### src/rtl/pipeline_debug_pkg.sv
// Shared definitions for the pipeline debug sequencer.
// Contents: state encoding (ST_*), debug command opcodes (CMD_*), default widths.
package pipeline_debug_pkg;

  localparam int CNT_W_DEF  = 32;
  localparam int STEP_W_DEF = 16;

  typedef enum logic [1:0] {
    ST_IDLE = 2'b00,
    ST_RUN  = 2'b01,
    ST_STEP = 2'b10,
    ST_DONE = 2'b11
  } state_t;

  typedef enum logic [1:0] {
    CMD_RUN   = 2'b00,
    CMD_STEP  = 2'b01,
    CMD_HALT  = 2'b10,
    CMD_CLEAR = 2'b11
  } cmd_t;

endpackage

### src/rtl/pipeline_debug_ctrl_if.sv
// Debug front-end command channel (valid/ready handshake).
// Signals: cmd_valid, cmd_ready, cmd_op[1:0], cmd_arg[STEP_W-1:0].
// Modports: master = debug front end, slave = pipeline_debug_ctrl.
interface pipeline_debug_ctrl_if
  import pipeline_debug_pkg::*;
#(
  parameter int STEP_W = STEP_W_DEF
);
  logic              cmd_valid;
  logic              cmd_ready;
  logic [1:0]        cmd_op;
  logic [STEP_W-1:0] cmd_arg;

  modport master (output cmd_valid, output cmd_op, output cmd_arg, input cmd_ready);
  modport slave  (input cmd_valid, input cmd_op, input cmd_arg, output cmd_ready);
endinterface

### src/rtl/dbg_sat_counter.sv
// Saturating up-counter with synchronous clear.
// Ports: clk, rst (sync, active-high), inc (count enable), clr (zero, wins over inc),
//        count[W-1:0] (holds at all-ones once reached).
module dbg_sat_counter #(
  parameter int W = 32
) (
  input  logic         clk,
  input  logic         rst,
  input  logic         inc,
  input  logic         clr,
  output logic [W-1:0] count
);

  always_ff @(posedge clk) begin
    if (rst || clr) begin
      count <= '0;
    end else if (inc && (count != '1)) begin
      count <= count + W'(1);
    end
  end

endmodule

### src/rtl/pipeline_debug_ctrl.sv
// Run/halt/single-step sequencer driving the common stop_debug freeze of the
// 5-stage pipeline, plus a saturating executed-cycle counter.
// Optional feature macro: PIPELINE_DEBUG_BREAKPOINT_EN (PC breakpoint compare,
// bp_skip resume suppression and bp_hit pulse). Undefined: pc_in/bp_addr/bp_en
// are ignored and bp_hit is tied low.
// Ports:
//   clk, rst           clock, synchronous active-high reset
//   cmd                command channel (slave modport), cmd_ready is always 1
//   halt_detected      HALT opcode in WB this cycle
//   pc_in, bp_addr, bp_en  breakpoint compare inputs
//   stop_debug         registered freeze for all stage registers
//   state_o            00 IDLE, 01 RUN, 10 STEP, 11 DONE
//   cycle_count        unfrozen cycles since reset/CLEAR (saturating)
//   done_pulse, bp_hit, cmd_err  one-cycle event pulses
module pipeline_debug_ctrl
  import pipeline_debug_pkg::*;
#(
  parameter int CNT_W  = CNT_W_DEF,
  parameter int STEP_W = STEP_W_DEF
) (
  input  logic               clk,
  input  logic               rst,
  pipeline_debug_ctrl_if.slave cmd,
  input  logic               halt_detected,
  input  logic [31:0]        pc_in,
  input  logic [31:0]        bp_addr,
  input  logic               bp_en,
  output logic               stop_debug,
  output logic [1:0]         state_o,
  output logic [CNT_W-1:0]   cycle_count,
  output logic               done_pulse,
  output logic               bp_hit,
  output logic               cmd_err
);

  state_t            state, state_nxt;
  logic [STEP_W-1:0] step_cnt, step_nxt;
  logic              stop_nxt, done_nxt, err_nxt;
  logic              running;
  logic              cmd_clear;
  logic              bp_stop;

  assign cmd.cmd_ready = 1'b1;
  assign running       = (state == ST_RUN) || (state == ST_STEP);
  // CLEAR reaches the counter even when an event wins the FSM arbitration.
  assign cmd_clear     = cmd.cmd_valid && (cmd.cmd_op == CMD_CLEAR);
  assign state_o       = state;

`ifdef PIPELINE_DEBUG_BREAKPOINT_EN
  logic bp_skip, bp_skip_nxt, bp_match;

  assign bp_match = bp_en && (pc_in == bp_addr);
  // Program halt outranks the breakpoint; bp_skip lets the first cycle of a
  // resumed RUN pass the address it stopped on.
  assign bp_stop  = (state == ST_RUN) && !halt_detected && bp_match && !bp_skip;

  always_comb begin
    bp_skip_nxt = bp_skip;
    if (bp_stop) begin
      bp_skip_nxt = 1'b1;
    end else if (state == ST_RUN) begin
      bp_skip_nxt = 1'b0;
    end
  end

  always_ff @(posedge clk) begin
    if (rst) begin
      bp_skip <= 1'b0;
      bp_hit  <= 1'b0;
    end else begin
      bp_skip <= bp_skip_nxt;
      bp_hit  <= bp_stop;
    end
  end
`else
  logic unused_bp;
  assign unused_bp = ^{pc_in, bp_addr, bp_en};
  assign bp_stop   = 1'b0;
  assign bp_hit    = 1'b0;
`endif

  // Arbitration order: halt_detected > breakpoint > step expiry > command.
  // A command that loses is consumed silently (no cmd_err).
  always_comb begin
    state_nxt = state;
    step_nxt  = step_cnt;
    done_nxt  = 1'b0;
    err_nxt   = 1'b0;

    if (state == ST_STEP) begin
      step_nxt = step_cnt - STEP_W'(1);
    end

    if (running && halt_detected) begin
      state_nxt = ST_DONE;
      done_nxt  = 1'b1;
    end else if (bp_stop) begin
      state_nxt = ST_IDLE;
    end else if ((state == ST_STEP) && (step_cnt == STEP_W'(1))) begin
      state_nxt = ST_IDLE;
    end else if (cmd.cmd_valid) begin
      case (state)
        ST_IDLE: begin
          if (cmd.cmd_op == CMD_RUN) begin
            state_nxt = ST_RUN;
          end else if (cmd.cmd_op == CMD_STEP) begin
            state_nxt = ST_STEP;
            // A zero step count still advances one cycle.
            step_nxt  = (cmd.cmd_arg == '0) ? STEP_W'(1) : cmd.cmd_arg;
          end
        end
        ST_RUN, ST_STEP: begin
          if (cmd.cmd_op == CMD_HALT) begin
            state_nxt = ST_IDLE;
          end else if ((cmd.cmd_op == CMD_RUN) || (cmd.cmd_op == CMD_STEP)) begin
            err_nxt = 1'b1;
          end
        end
        default: begin
          if (cmd.cmd_op == CMD_CLEAR) begin
            state_nxt = ST_IDLE;
          end else begin
            err_nxt = 1'b1;
          end
        end
      endcase
    end

    stop_nxt = (state_nxt == ST_IDLE) || (state_nxt == ST_DONE);
  end

  always_ff @(posedge clk) begin
    if (rst) begin
      state      <= ST_IDLE;
      stop_debug <= 1'b1;
      step_cnt   <= '0;
      done_pulse <= 1'b0;
      cmd_err    <= 1'b0;
    end else begin
      state      <= state_nxt;
      stop_debug <= stop_nxt;
      step_cnt   <= step_nxt;
      done_pulse <= done_nxt;
      cmd_err    <= err_nxt;
    end
  end

  dbg_sat_counter #(
    .W (CNT_W)
  ) u_cycle_cnt (
    .clk   (clk),
    .rst   (rst),
    .inc   (!stop_debug),
    .clr   (cmd_clear),
    .count (cycle_count)
  );

endmodule

### src/flat_wrapper.sv
// flat-port wrapper written by rule: the top's interface ports become plain ports
module pipeline_debug_ctrl_flat import pipeline_debug_pkg::*;
#(
  parameter int CNT_W  = CNT_W_DEF,
  parameter int STEP_W = STEP_W_DEF
)
  (clk, rst, halt_detected, pc_in, bp_addr, bp_en, stop_debug, state_o, cycle_count, done_pulse, bp_hit, cmd_err, cmd_cmd_valid, cmd_cmd_op, cmd_cmd_arg, cmd_cmd_ready);
  pipeline_debug_ctrl_if #(.STEP_W(STEP_W)) cmd_i ();
  input  logic clk;
  input  logic rst;
  input  logic halt_detected;
  input  logic [31:0] pc_in;
  input  logic [31:0] bp_addr;
  input  logic bp_en;
  output logic stop_debug;
  output logic [1:0] state_o;
  output logic [CNT_W-1:0] cycle_count;
  output logic done_pulse;
  output logic bp_hit;
  output logic cmd_err;
  input wire logic [$bits(cmd_i.cmd_valid)-1:0] cmd_cmd_valid;
  input wire logic [$bits(cmd_i.cmd_op)-1:0] cmd_cmd_op;
  input wire logic [$bits(cmd_i.cmd_arg)-1:0] cmd_cmd_arg;
  output wire logic [$bits(cmd_i.cmd_ready)-1:0] cmd_cmd_ready;
  assign cmd_i.cmd_valid = cmd_cmd_valid;
  assign cmd_i.cmd_op = cmd_cmd_op;
  assign cmd_i.cmd_arg = cmd_cmd_arg;
  assign cmd_cmd_ready = cmd_i.cmd_ready;
  pipeline_debug_ctrl #(.CNT_W(CNT_W), .STEP_W(STEP_W)) u_core (.clk(clk), .rst(rst), .cmd(cmd_i), .halt_detected(halt_detected), .pc_in(pc_in), .bp_addr(bp_addr), .bp_en(bp_en), .stop_debug(stop_debug), .state_o(state_o), .cycle_count(cycle_count), .done_pulse(done_pulse), .bp_hit(bp_hit), .cmd_err(cmd_err));
endmodule
### config.mk
export PLATFORM = ihp-sg13g2
export DESIGN_NAME = pipeline_debug_ctrl_flat
export DESIGN_NICKNAME = d
export VERILOG_FILES = /design/src/rtl/pipeline_debug_pkg.sv /design/src/rtl/pipeline_debug_ctrl_if.sv /design/src/rtl/dbg_sat_counter.sv /design/src/rtl/pipeline_debug_ctrl.sv /design/src/flat_wrapper.sv
export SDC_FILE = /design/constraint.sdc
export NUM_CORES = 1
export LEC_CHECK = 0
export ABC_AREA = 1
export BUFFER_PORTS_ARGS = -buffer_cell sg13g2_buf_1
export CORE_ASPECT_RATIO = 2
export CORE_MARGIN = 20
export CORE_UTILIZATION = 50
export DETAILED_ROUTE_END_ITERATION = 6
export GPL_TIMING_DRIVEN = 0
export PLACE_DENSITY = 0.91
export SYNTH_ARGS = -nofsm -noshare
export SYNTH_HDL_FRONTEND = slang
export SYNTH_SLANG_ARGS = --single-unit
### constraint.sdc
create_clock -name clk -period 2.3 [get_ports clk]
set_clock_uncertainty 0.2 [all_clocks]
set_input_delay 0.115 -clock clk [delete_from_list [all_inputs] [get_ports clk]]
set_output_delay 0.115 -clock clk [all_outputs]
set_load 0.01 [all_outputs]
==> results of run 1 <==
cell families after synthesis:
family / share of synthesized area [%]
buffers and inverters: 7.73
AOI/OAI and AO/OA: 12.6
DFF: 47.9
xor gates and xnor gates: 2.94
and+or+nand+nor: 28.6
other: 0.268
synthesized netlist by cell type:
cell type / n / area (um^2)
nand2b_2: 2 / 29.0
nor2b_2: 1 / 12.7
tiehi: 1 / 7.26
xnor2_1: 9 / 131
nand3b_1: 4 / 50.8
and3_1: 2 / 25.4
nor2b_1: 10 / 90.7
nand2_2: 4 / 43.5
and2_1: 2 / 18.1
buf_4: 2 / 29.0
xor2_1: 2 / 29.0
nand2_1: 46 / 334
nor2_1: 39 / 283
nor4_1: 7 / 76.2
dfrbpq_1: 53 / 2600
nand3_1: 14 / 127
nor3_1: 19 / 172
buf_8: 2 / 47.2
a21oi_1: 44 / 399
a21o_1: 1 / 12.7
o21ai_1: 27 / 245
tielo: 1 / 7.26
inv_2: 3 / 21.8
and4_1: 1 / 14.5
buf_1: 9 / 65.3
nand4_1: 7 / 76.2
nor2_2: 2 / 21.8
inv_1: 47 / 256
nor3_2: 7 / 114
or4_1: 1 / 14.5
a221oi_1: 2 / 29.0
nand2b_1: 5 / 45.4
critical path: cells and delay by family, from the launching register on:
family        cells  cell delay [ps]
buf+inv           2              220
simple gates     12             1460
flops             1              210
final cells by class:
type                    count  area, um^2
plain buffers              13         142
clock buffers               9         212
clock inverters             3        16.3
fillers                   514        3570
inverters                  50         278
multi-input cells         258        2400
flip-flops and latches     53        2600
tie cells                  55         399
repair buffers             99         933
worst max-delay path by stage:
stage                                        end  slack (ps)
finish              u_core.u_cycle_cnt.count[28]         110
global route        u_core.u_cycle_cnt.count[22]         -30
CTS                 u_core.u_cycle_cnt.count[22]          40
detailed placement  u_core.u_cycle_cnt.count[22]         -20
global placement    u_core.u_cycle_cnt.count[28]         130
floorplan            u_core.u_cycle_cnt.count[1]         470
report_power, final:
part           switching [mW]  internal [mW]
Sequential             0.0502           1.35
Clock                   0.227          0.292
Combinational           0.189          0.141
routing by layer:
layer	vias to the layer above	share of wire, %
Metal3	166	31
Metal4	2	9.6
Metal2	1368	59
Metal5	-	0.032
Metal1	1562	-
registers in the layout (all words and copies together) (netlist names):
signal / cells
u_core.u_cycle_cnt.count: 32
u_core.cmd_err: 1
u_core.done_pulse: 1
u_core.stop_debug: 1
u_core.step_cnt: 16
u_core.state_o: 2
timing repair:
item	CTS	global route
resized for setup	0	7
endpoints found under the setup margin	6	27
endpoints found under the hold margin	18	0
hold buffers	20	0
pin swaps	2	7
setup buffers	2	9
==> flow_summary.json, run 1 <==
{
  "outcome": "completed",
  "p_leak_nw": 263,
  "die_y_um": 187,
  "hold_viol": 0,
  "track_usage_pct": 8.08,
  "drt_iter0_markers": 296,
  "nNetsFinal": 626,
  "routed-wl-metal3_mm": 3.88,
  "grt_pass1_vias": 2792,
  "finalCritPeriodShare_pct": 95.4,
  "setup_ws_ps": 107,
  "n_tap_cell": 0,
  "cts_tree": "built",
  "wl_metal4_mm": 1.20,
  "busiest_layer": "Metal2",
  "clock_latency_ps": 180,
  "hpwlAfterDp_mm": 9.47,
  "wl_per_cell_um": 23.1,
  "tightestPinTransition_ps": 304,
  "synth.avg_cell_area_um2": 14.4,
  "wl_metal2_mm": 7.40,
  "drv_cap": 0,
  "worstSetupEndpointType": "flip-flop",
  "critPathRequiredTime_ps": 2170,
  "crit_fanout": 8,
  "worstSetupPathType": "flip-flop to flip-flop",
  "power_density_nw_per_um2": 323,
  "core_um2": 10500,
  "dieArea_um2": 21300,
  "cts_buffers": 9,
  "drt_pass1_iterations": 4,
  "io_buffer_count": 57,
  "r2r-end": "u_core.u_cycle_cnt.count[28]",
  "totalPowerFinal_mw": 2.25,
  "seq_area_frac_synth_pct": 47.9,
  "syn_inst": 376,
  "arrival_ps": 2060,
  "holdWs_ps": 22.5,
  "min_delay_path_depth": 4,
  "grt_pass1_wl_mm": 18.6,
  "h-tree-depth": 3,
  "drive_gt1_share_pct": 7.04,
  "preCtsSetupSlack_ps": -16.6,
  "fp.dieW_um": 114,
  "cts.sinks": 53,
  "finalCoreUtilization_pct": 66.1,
  "ir_worst_vdd_uv": 9720,
  "mostFrequentLayoutCells": "buf_1 (84), tiehi (54), dfrbpq_1 (51), inv_1 (50), nand2_1 (46)",
  "gp_congestion": 0.529,
  "routed_wl_mm": 12.5,
  "cts_root_buffer": "buf_8",
  "crit_top_cell": "nor3_2",
  "clk_pin_slew_ps": 30,
  "max_stage_delay_ps": 210,
  "drc": 0,
  "worstHoldEndpoint": "u_core.cmd_err",
  "cts.path.max_buffers": 2,
  "area.growth.synth_to_final_pct": 28.6,
  "grt_max_degree": 9,
  "initial_utilization_pct": 51.4,
  "instances_no_fill": 540,
  "use_metal4_pct": 0.304,
  "maxSlewViolCount": 0,
  "drv_fanout": 0,
  "reg2reg_from": "u_core.u_cycle_cnt.count[1]",
  "postRouteAntennaNets": 0,
  "num_vias": 3098,
  "via_per_inst": 5.74,
  "ys_warn_count": 1,
  "dp_cells": 497,
  "netlist_area_um2": 5430,
  "metal3_usage_pct": 8.41,
  "worstSetupStartpointType": "flip-flop",
  "n_antenna_cell": 0,
  "final_area_um2": 6970,
  "hp-class": "input pin to flip-flop",
  "r2r_cells": 14,
  "setup_violations": 0,
  "rows": 38,
  "min_from": "cmd_cmd_op[1]",
  "maxSlewHeadroom_pct": 87.9,
  "crit_start": "u_core.u_cycle_cnt.count[1]",
  "path_cells": "nand2_2 > nor3_2 > nand4_1 > nor3_2 > buf_1 > nand3_1 > nor3_2 > nand3_1 > nor3_2 > buf_8 > nand2_2 > nor2_2 > nor2_1 > nor2b_1",
  "antenna_found_initial": 0,
  "setup_tns_ps": 0,
  "place_area_um2": 6300,
  "period_minus_slack_ps": 2190,
  "slowest_stage": "dfrbpq_2",
  "clock.fmax_ghz": 0.456,
  "r2r_slack_ps": 110,
  "ys_seq_elements": 53,
  "pin_count": 126,
  "use_metal2_pct": 25.4,
  "grt-ovfl-total": 0,
  "mostFrequentLayoutCell": "buf_1",
  "ys_types": 32
}
Note: power is estimated with default switching activity, not from simulation.
==> run 2: changes to the inputs <==
CORE_MARGIN = unset   (was 20)
==> run 2 against run 1 <==
Non-clock buffer count down 3. Worst setup slack gained 12 ps. Via count rose by 2.1%. Wire length increased by 0.27%. Clock power about the same. Combinational power increased by 2%. Hold slack worse by 2.7 ps. Die area fell by 7.0%. First-iteration DRC count is 23% lower. Largest cell class unchanged.
==> flow_summary.json, run 2 (synthesis gave the netlist of run 1 again) <==
{
  "outcome": "completed",
  "drv_fanout": 0,
  "reg2reg_from": "u_core.u_cycle_cnt.count[0]",
  "cts.path.max_buffers": 2,
  "cts_buffers": 9,
  "hp-class": "input pin to flip-flop",
  "r2r_cells": 14,
  "finalCritPeriodShare_pct": 94.8,
  "max_stage_delay_ps": 230,
  "pin_count": 126,
  "cts_root_buffer": "buf_8",
  "grt_max_degree": 9,
  "dieArea_um2": 19800,
  "cts_tree": "built",
  "p_leak_nw": 261,
  "maxSlewViolCount": 0,
  "routed_wl_mm": 12.5,
  "grt_pass1_wl_mm": 19.6,
  "num_vias": 3163,
  "n_tap_cell": 0,
  "critPathRequiredTime_ps": 2170,
  "clock_latency_ps": 180,
  "die_y_um": 182,
  "holdWs_ps": 19.8,
  "n_antenna_cell": 0,
  "worstHoldEndpoint": "u_core.cmd_err",
  "switching_power_mw": 0.476,
  "hpwlAfterDp_mm": 9.56,
  "drc": 0,
  "mostFrequentLayoutCell": "buf_1",
  "gp_congestion": 0.535,
  "min_delay_path_depth": 4,
  "power_frac_comb_pct": 14.9,
  "r2r-end": "u_core.u_cycle_cnt.count[28]",
  "worstSetupStartpointType": "flip-flop",
  "path_cells": "nand2_2 > nor3_2 > nand4_1 > nor3_2 > buf_1 > nand3_1 > nor3_2 > nand3_1 > nor3_2 > buf_8 > nand2_2 > nor2_2 > nor2_1 > nor2b_1",
  "clk_pin_slew_ps": 30,
  "power.internal_mw": 1.78,
  "crit_top_cell": "nor3_2",
  "worstSetupEndpointType": "flip-flop",
  "area.growth.synth_to_final_pct": 28.0,
  "critical-path-top-delay-family": "simple AND/OR/NAND/NOR gates",
  "track_usage_pct": 9.07,
  "crit_buf_inv": 2,
  "setup_violations": 0,
  "clock.fmax_ghz": 0.459,
  "mostFrequentLayoutCells": "buf_1 (81), tiehi (54), dfrbpq_1 (52), inv_1 (50), nand2_1 (45)",
  "hold_viol": 0,
  "period_minus_slack_ps": 2180,
  "antenna_found_initial": 0,
  "fp.dieW_um": 109,
  "io_buffer_count": 57,
  "tightestPinTransition_ps": 327,
  "via_per_inst": 5.89,
  "maxSlewHeadroom_pct": 87.0,
  "switching_share_pct": 21.1,
  "largest-register": "u_core.u_cycle_cnt.count",
  "finalCoreUtilization_pct": 66.3,
  "drive_gt1_share_pct": 7.08,
  "rows": 38,
  "drv_cap": 0,
  "min_from": "cmd_cmd_op[1]",
  "h-tree-depth": 3,
  "postRouteAntennaNets": 0,
  "largest_reg_flops": 32,
  "wl_per_cell_um": 23.3,
  "ir_worst_vdd_uv": 9220,
  "initial_utilization_pct": 51.8,
  "drt_pass1_iterations": 4,
  "p_seq_share_pct": 62.1,
  "power_density_nw_per_um2": 326,
  "cts.sinks": 53,
  "grt-ovfl-total": 0,
  "p_clk_share_pct": 23.0,
  "grt_pass1_vias": 2945,
  "worstSetupPathType": "flip-flop to flip-flop",
  "r2r_slack_ps": 120,
  "nNetsFinal": 623,
  "arrival_ps": 2050,
  "core_um2": 10500,
  "slowest_stage": "dfrbpq_1",
  "crit_fanout": 8,
  "drt_iter0_markers": 227
}
==> run 2: power groups by stage <==
stage / clock network [mW] / logic, mW / registers (mW)
after floorplan: 0 / 0.201 / 1.41
after global placement: 0 / 0.272 / 1.41
after detailed placement: 0 / 0.297 / 1.41
after CTS: 0.529 / 0.325 / 1.40
after global routing: 0.558 / 0.371 / 1.41
final: 0.520 / 0.337 / 1.40
==> run 2: metrics by stage <==
stage	total power [mW]	TNS (ps)	area [um^2]	instances	setup slack [ps]
after floorplan	1.61	0	5810	429	468
after global placement	1.68	0	6220	486	149
after detailed placement	1.71	-325	6300	497	-69.2
after CTS	2.26	0	6890	533	25.6
after global routing	2.34	-112	6940	537	-31.2
final	2.26	0	6940	537	119
==> run 2: cell type report <==
class,instances,area [um^2]
tie,55,399
timing repair buffer,96,900
clock inverter,3,16.3
clock buffer,9,212
fill,509,3540
inverter,50,278
buffer,13,142
sequential,53,2600
multi-input combinational,258,2400
==> run 2: worst max-delay path by stage <==
stage          cells past startpoint                           end  slack [ps]                        start
2_1_floorplan                     12   u_core.u_cycle_cnt.count[1]         470  u_core.u_cycle_cnt.count[0]
3_3_place_gp                      12  u_core.u_cycle_cnt.count[28]         150  u_core.u_cycle_cnt.count[0]
3_5_place_dp                      13  u_core.u_cycle_cnt.count[22]         -70  u_core.u_cycle_cnt.count[0]
4_1_cts                           13   u_core.u_cycle_cnt.count[9]          30  u_core.u_cycle_cnt.count[0]
5_1_grt                           14  u_core.u_cycle_cnt.count[26]         -30  u_core.u_cycle_cnt.count[0]
6_report                          14  u_core.u_cycle_cnt.count[28]         120  u_core.u_cycle_cnt.count[0]
==> run 2: what timing repair did <==
item / 4_1_cts / 5_1_grt
endpoints found under the hold margin: 18 / 0
pin swaps: 3 / 5
setup buffers: 4 / 4
resized for setup: 0 / 5
setup endpoints to repair: 16 / 28
hold buffers: 20 / 0
==> run 2: tightest hold or removal path, stage by stage <==
cell and delay (ps):
buf_1 70, inv_1 50, a21oi_1 80, nor3_1 40
==> run 2: per-layer routing <==
| metal | wire (um) | track usage [%] |
|---|---|---|
| Metal4 | 1290 | 1.65 |
| Metal3 | 3900 | 9.88 |
| Metal2 | 7330 | 27.5 |
| Metal5 | 8 | 0 |
==> run 3: changes to the inputs <==
ABC_AREA = unset   (was 1)
==> run 3 against run 2 <==
Worst setup slack gained 270 ps. First-iteration DRC count grew 29%. Synthesized cell count shrank 7.2%. Highest routed layer is now Metal4.
==> flow_summary.json, run 3 <==
{
  "synth_most_common_cell": "dfrbpq_1",
  "grt_pass1_vias": 2872,
  "grt_max_degree": 9,
  "arrival_ps": 1750,
  "largest-register": "u_core.u_cycle_cnt.count",
  "mostFrequentLayoutCell": "buf_1",
  "ys_types": 33,
  "drive_gt1_share_pct": 3.17,
  "nNetsFinal": 590,
  "crit_fanout": 8,
  "setup_tns_ps": 0,
  "final_area_um2": 6900,
  "netlist_area_um2": 5460,
  "largest_reg_flops": 32,
  "fp.dieW_um": 109,
  "mostFrequentLayoutCells": "buf_1 (87), tiehi (54), dfrbpq_1 (53), a21oi_1 (35), o21ai_1 (34)",
  "worstSetupEndpointType": "flip-flop",
  "finalCritPeriodShare_pct": 82.9,
  "hpwlAfterDp_mm": 9.44,
  "worstSetupPathType": "flip-flop to flip-flop",
  "period_minus_slack_ps": 1910,
  "clock.fmax_ghz": 0.524,
  "ys_seq_elements": 53,
  "antenna_found_initial": 0,
  "drt_pass1_iterations": 4,
  "grt_pass1_wl_mm": 19.6,
  "dieArea_um2": 19900,
  "rsz0062_at_grt": "false",
  "via_per_inst": 6.15,
  "drt_iter0_markers": 293,
  "synth.avg_cell_area_um2": 15.6,
  "num_vias": 3098,
  "synth_top_area_share_pct": 47.6,
  "synth_flop_cell": "dfrbpq_1",
  "critPathRequiredTime_ps": 2150,
  "ys_warn_count": 1,
  "outcome": "completed",
  "syn_inst": 349,
  "setup_violations": 0,
  "maxSlewViolCount": 0,
  "p_leak_nw": 265,
  "track_usage_pct": 8.91,
  "pin_count": 126,
  "drv_fanout": 0,
  "cts-resized-gates": 0,
  "area.growth.synth_to_final_pct": 26.5,
  "io_buffer_count": 58,
  "synth_area_leader_cell": "dfrbpq_1",
  "tightestPinTransition_ps": 326,
  "drc": 0,
  "drv_cap": 0,
  "hold_viol": 0,
  "routed_wl_mm": 12.3,
  "cts_setup_buffers": 0,
  "rows": 38,
  "cts_buffers": 9,
  "n_tap_cell": 0,
  "cts.sinks": 53,
  "maxSlewHeadroom_pct": 87.0,
  "ir_worst_vdd_uv": 2970,
  "fill_cells": 520,
  "postRouteAntennaNets": 0,
  "wl_per_cell_um": 24.4,
  "power_density_nw_per_um2": 316,
  "core_um2": 10500,
  "initial_utilization_pct": 51.7,
  "clk_pin_slew_ps": 30,
  "cts_root_buffer": "buf_8",
  "cts.path.max_buffers": 2,
  "grt-ovfl-total": 0,
  "n_antenna_cell": 0,
  "synth_area_leaders": "dfrbpq_1 (48%), a21oi_1 (5.8%), o21ai_1 (5.7%)",
  "cts_tree": "built",
  "clock_latency_ps": 170,
  "h-tree-depth": 3,
  "hp-class": "input pin to flip-flop",
  "die_y_um": 183,
  "synth_common_cells": "dfrbpq_1 (53), a21oi_1 (35), o21ai_1 (34)",
  "gp_congestion": 0.562,
  "worstSetupStartpointType": "flip-flop",
  "seq_area_frac_synth_pct": 47.6,
  "place_area_um2": 6350
}
## run 3: worst max-delay path: stages (launching register included)
cell and delay (ps):
dfrbpq_1 180, buf_1 160, nor2b_1 230, nand4_1 270
buf_1 150, buf_1 160, nor3_1 180, xnor2_1 160
a21oi_1 90
## run 3: worst paths after layout
check                                                 start                          end  slack [ps]  depth (start not counted)
worst max register to register            u_core.state_o[1]          u_core.step_cnt[13]         390                          8
worst min register to register  u_core.u_cycle_cnt.count[7]  u_core.u_cycle_cnt.count[7]         100                          2
worst max-delay path                      u_core.state_o[1]          u_core.step_cnt[13]         390                          8
worst min-delay path                          cmd_cmd_op[1]               u_core.cmd_err          70                          4
## run 3: area by class of cell
| cell class | count | area, um^2 | area share (%) |
|---|---|---|---|
| multi-input combinational | 263 | 2640 | 38.2 |
| sequential | 53 | 2600 | 37.6 |
| timing repair buffer | 90 | 835 | 12.1 |
| tie | 55 | 399 | 5.78 |
| clock buffer | 9 | 212 | 3.07 |
| buffer | 18 | 138 | 2.00 |
| inverter | 13 | 70.8 | 1.02 |
| clock inverter | 3 | 16.3 | 0.237 |
## run 3: stage by stage
stage               hold WS, ps  total power [mW]  cells  setup WS, ps  util (%)
floorplan                 -32.3              1.57    402           765         -
global placement           96.5              1.62    460           534      59.4
detailed placement         96.3              1.65    472           442      60.2
CTS                        51.6              2.19    504           409      65.4
global route               81.4              2.26    504           246      65.4
finish                     71.3              2.18    504           392      65.4
## run 3: kinds of logic (layout without fill, tap and decap cells)
family                    after synthesis  after routing  share of synthesized area (%)
xor gates and xnor gates               13             13                           3.46
muxes                                   7              7                           2.33
AOI/OAI and AO/OA                      73             73                           12.4
DFF                                    53             53                           47.6
and+or+nand+nor                       170            170                           30.1
buffers and inverters                  31            133                           3.82
other                                   2             55                          0.266
## run 3: report_power, final
| part | total [mW] | internal (mW) | switching [mW] |
|---|---|---|---|
| sequential | 1.38 | 1.34 | 0.0399 |
| combinational | 0.289 | 0.133 | 0.156 |
| clock | 0.514 | 0.292 | 0.221 |
## run 3: what timing repair did
action                                  in CTS  in global routing
endpoints found under the setup margin       0                  0
endpoints found under the hold margin       19                  0
hold buffers                                20                  0
## run 3: per-layer routing
metal	vias to the layer above	global-route usage, %	wire (um)
Metal3	170	9.12	3720
Metal5	-	0	0
Metal1	1542	-	-
Metal2	1386	28.9	7480
Metal4	0	0.557	1110
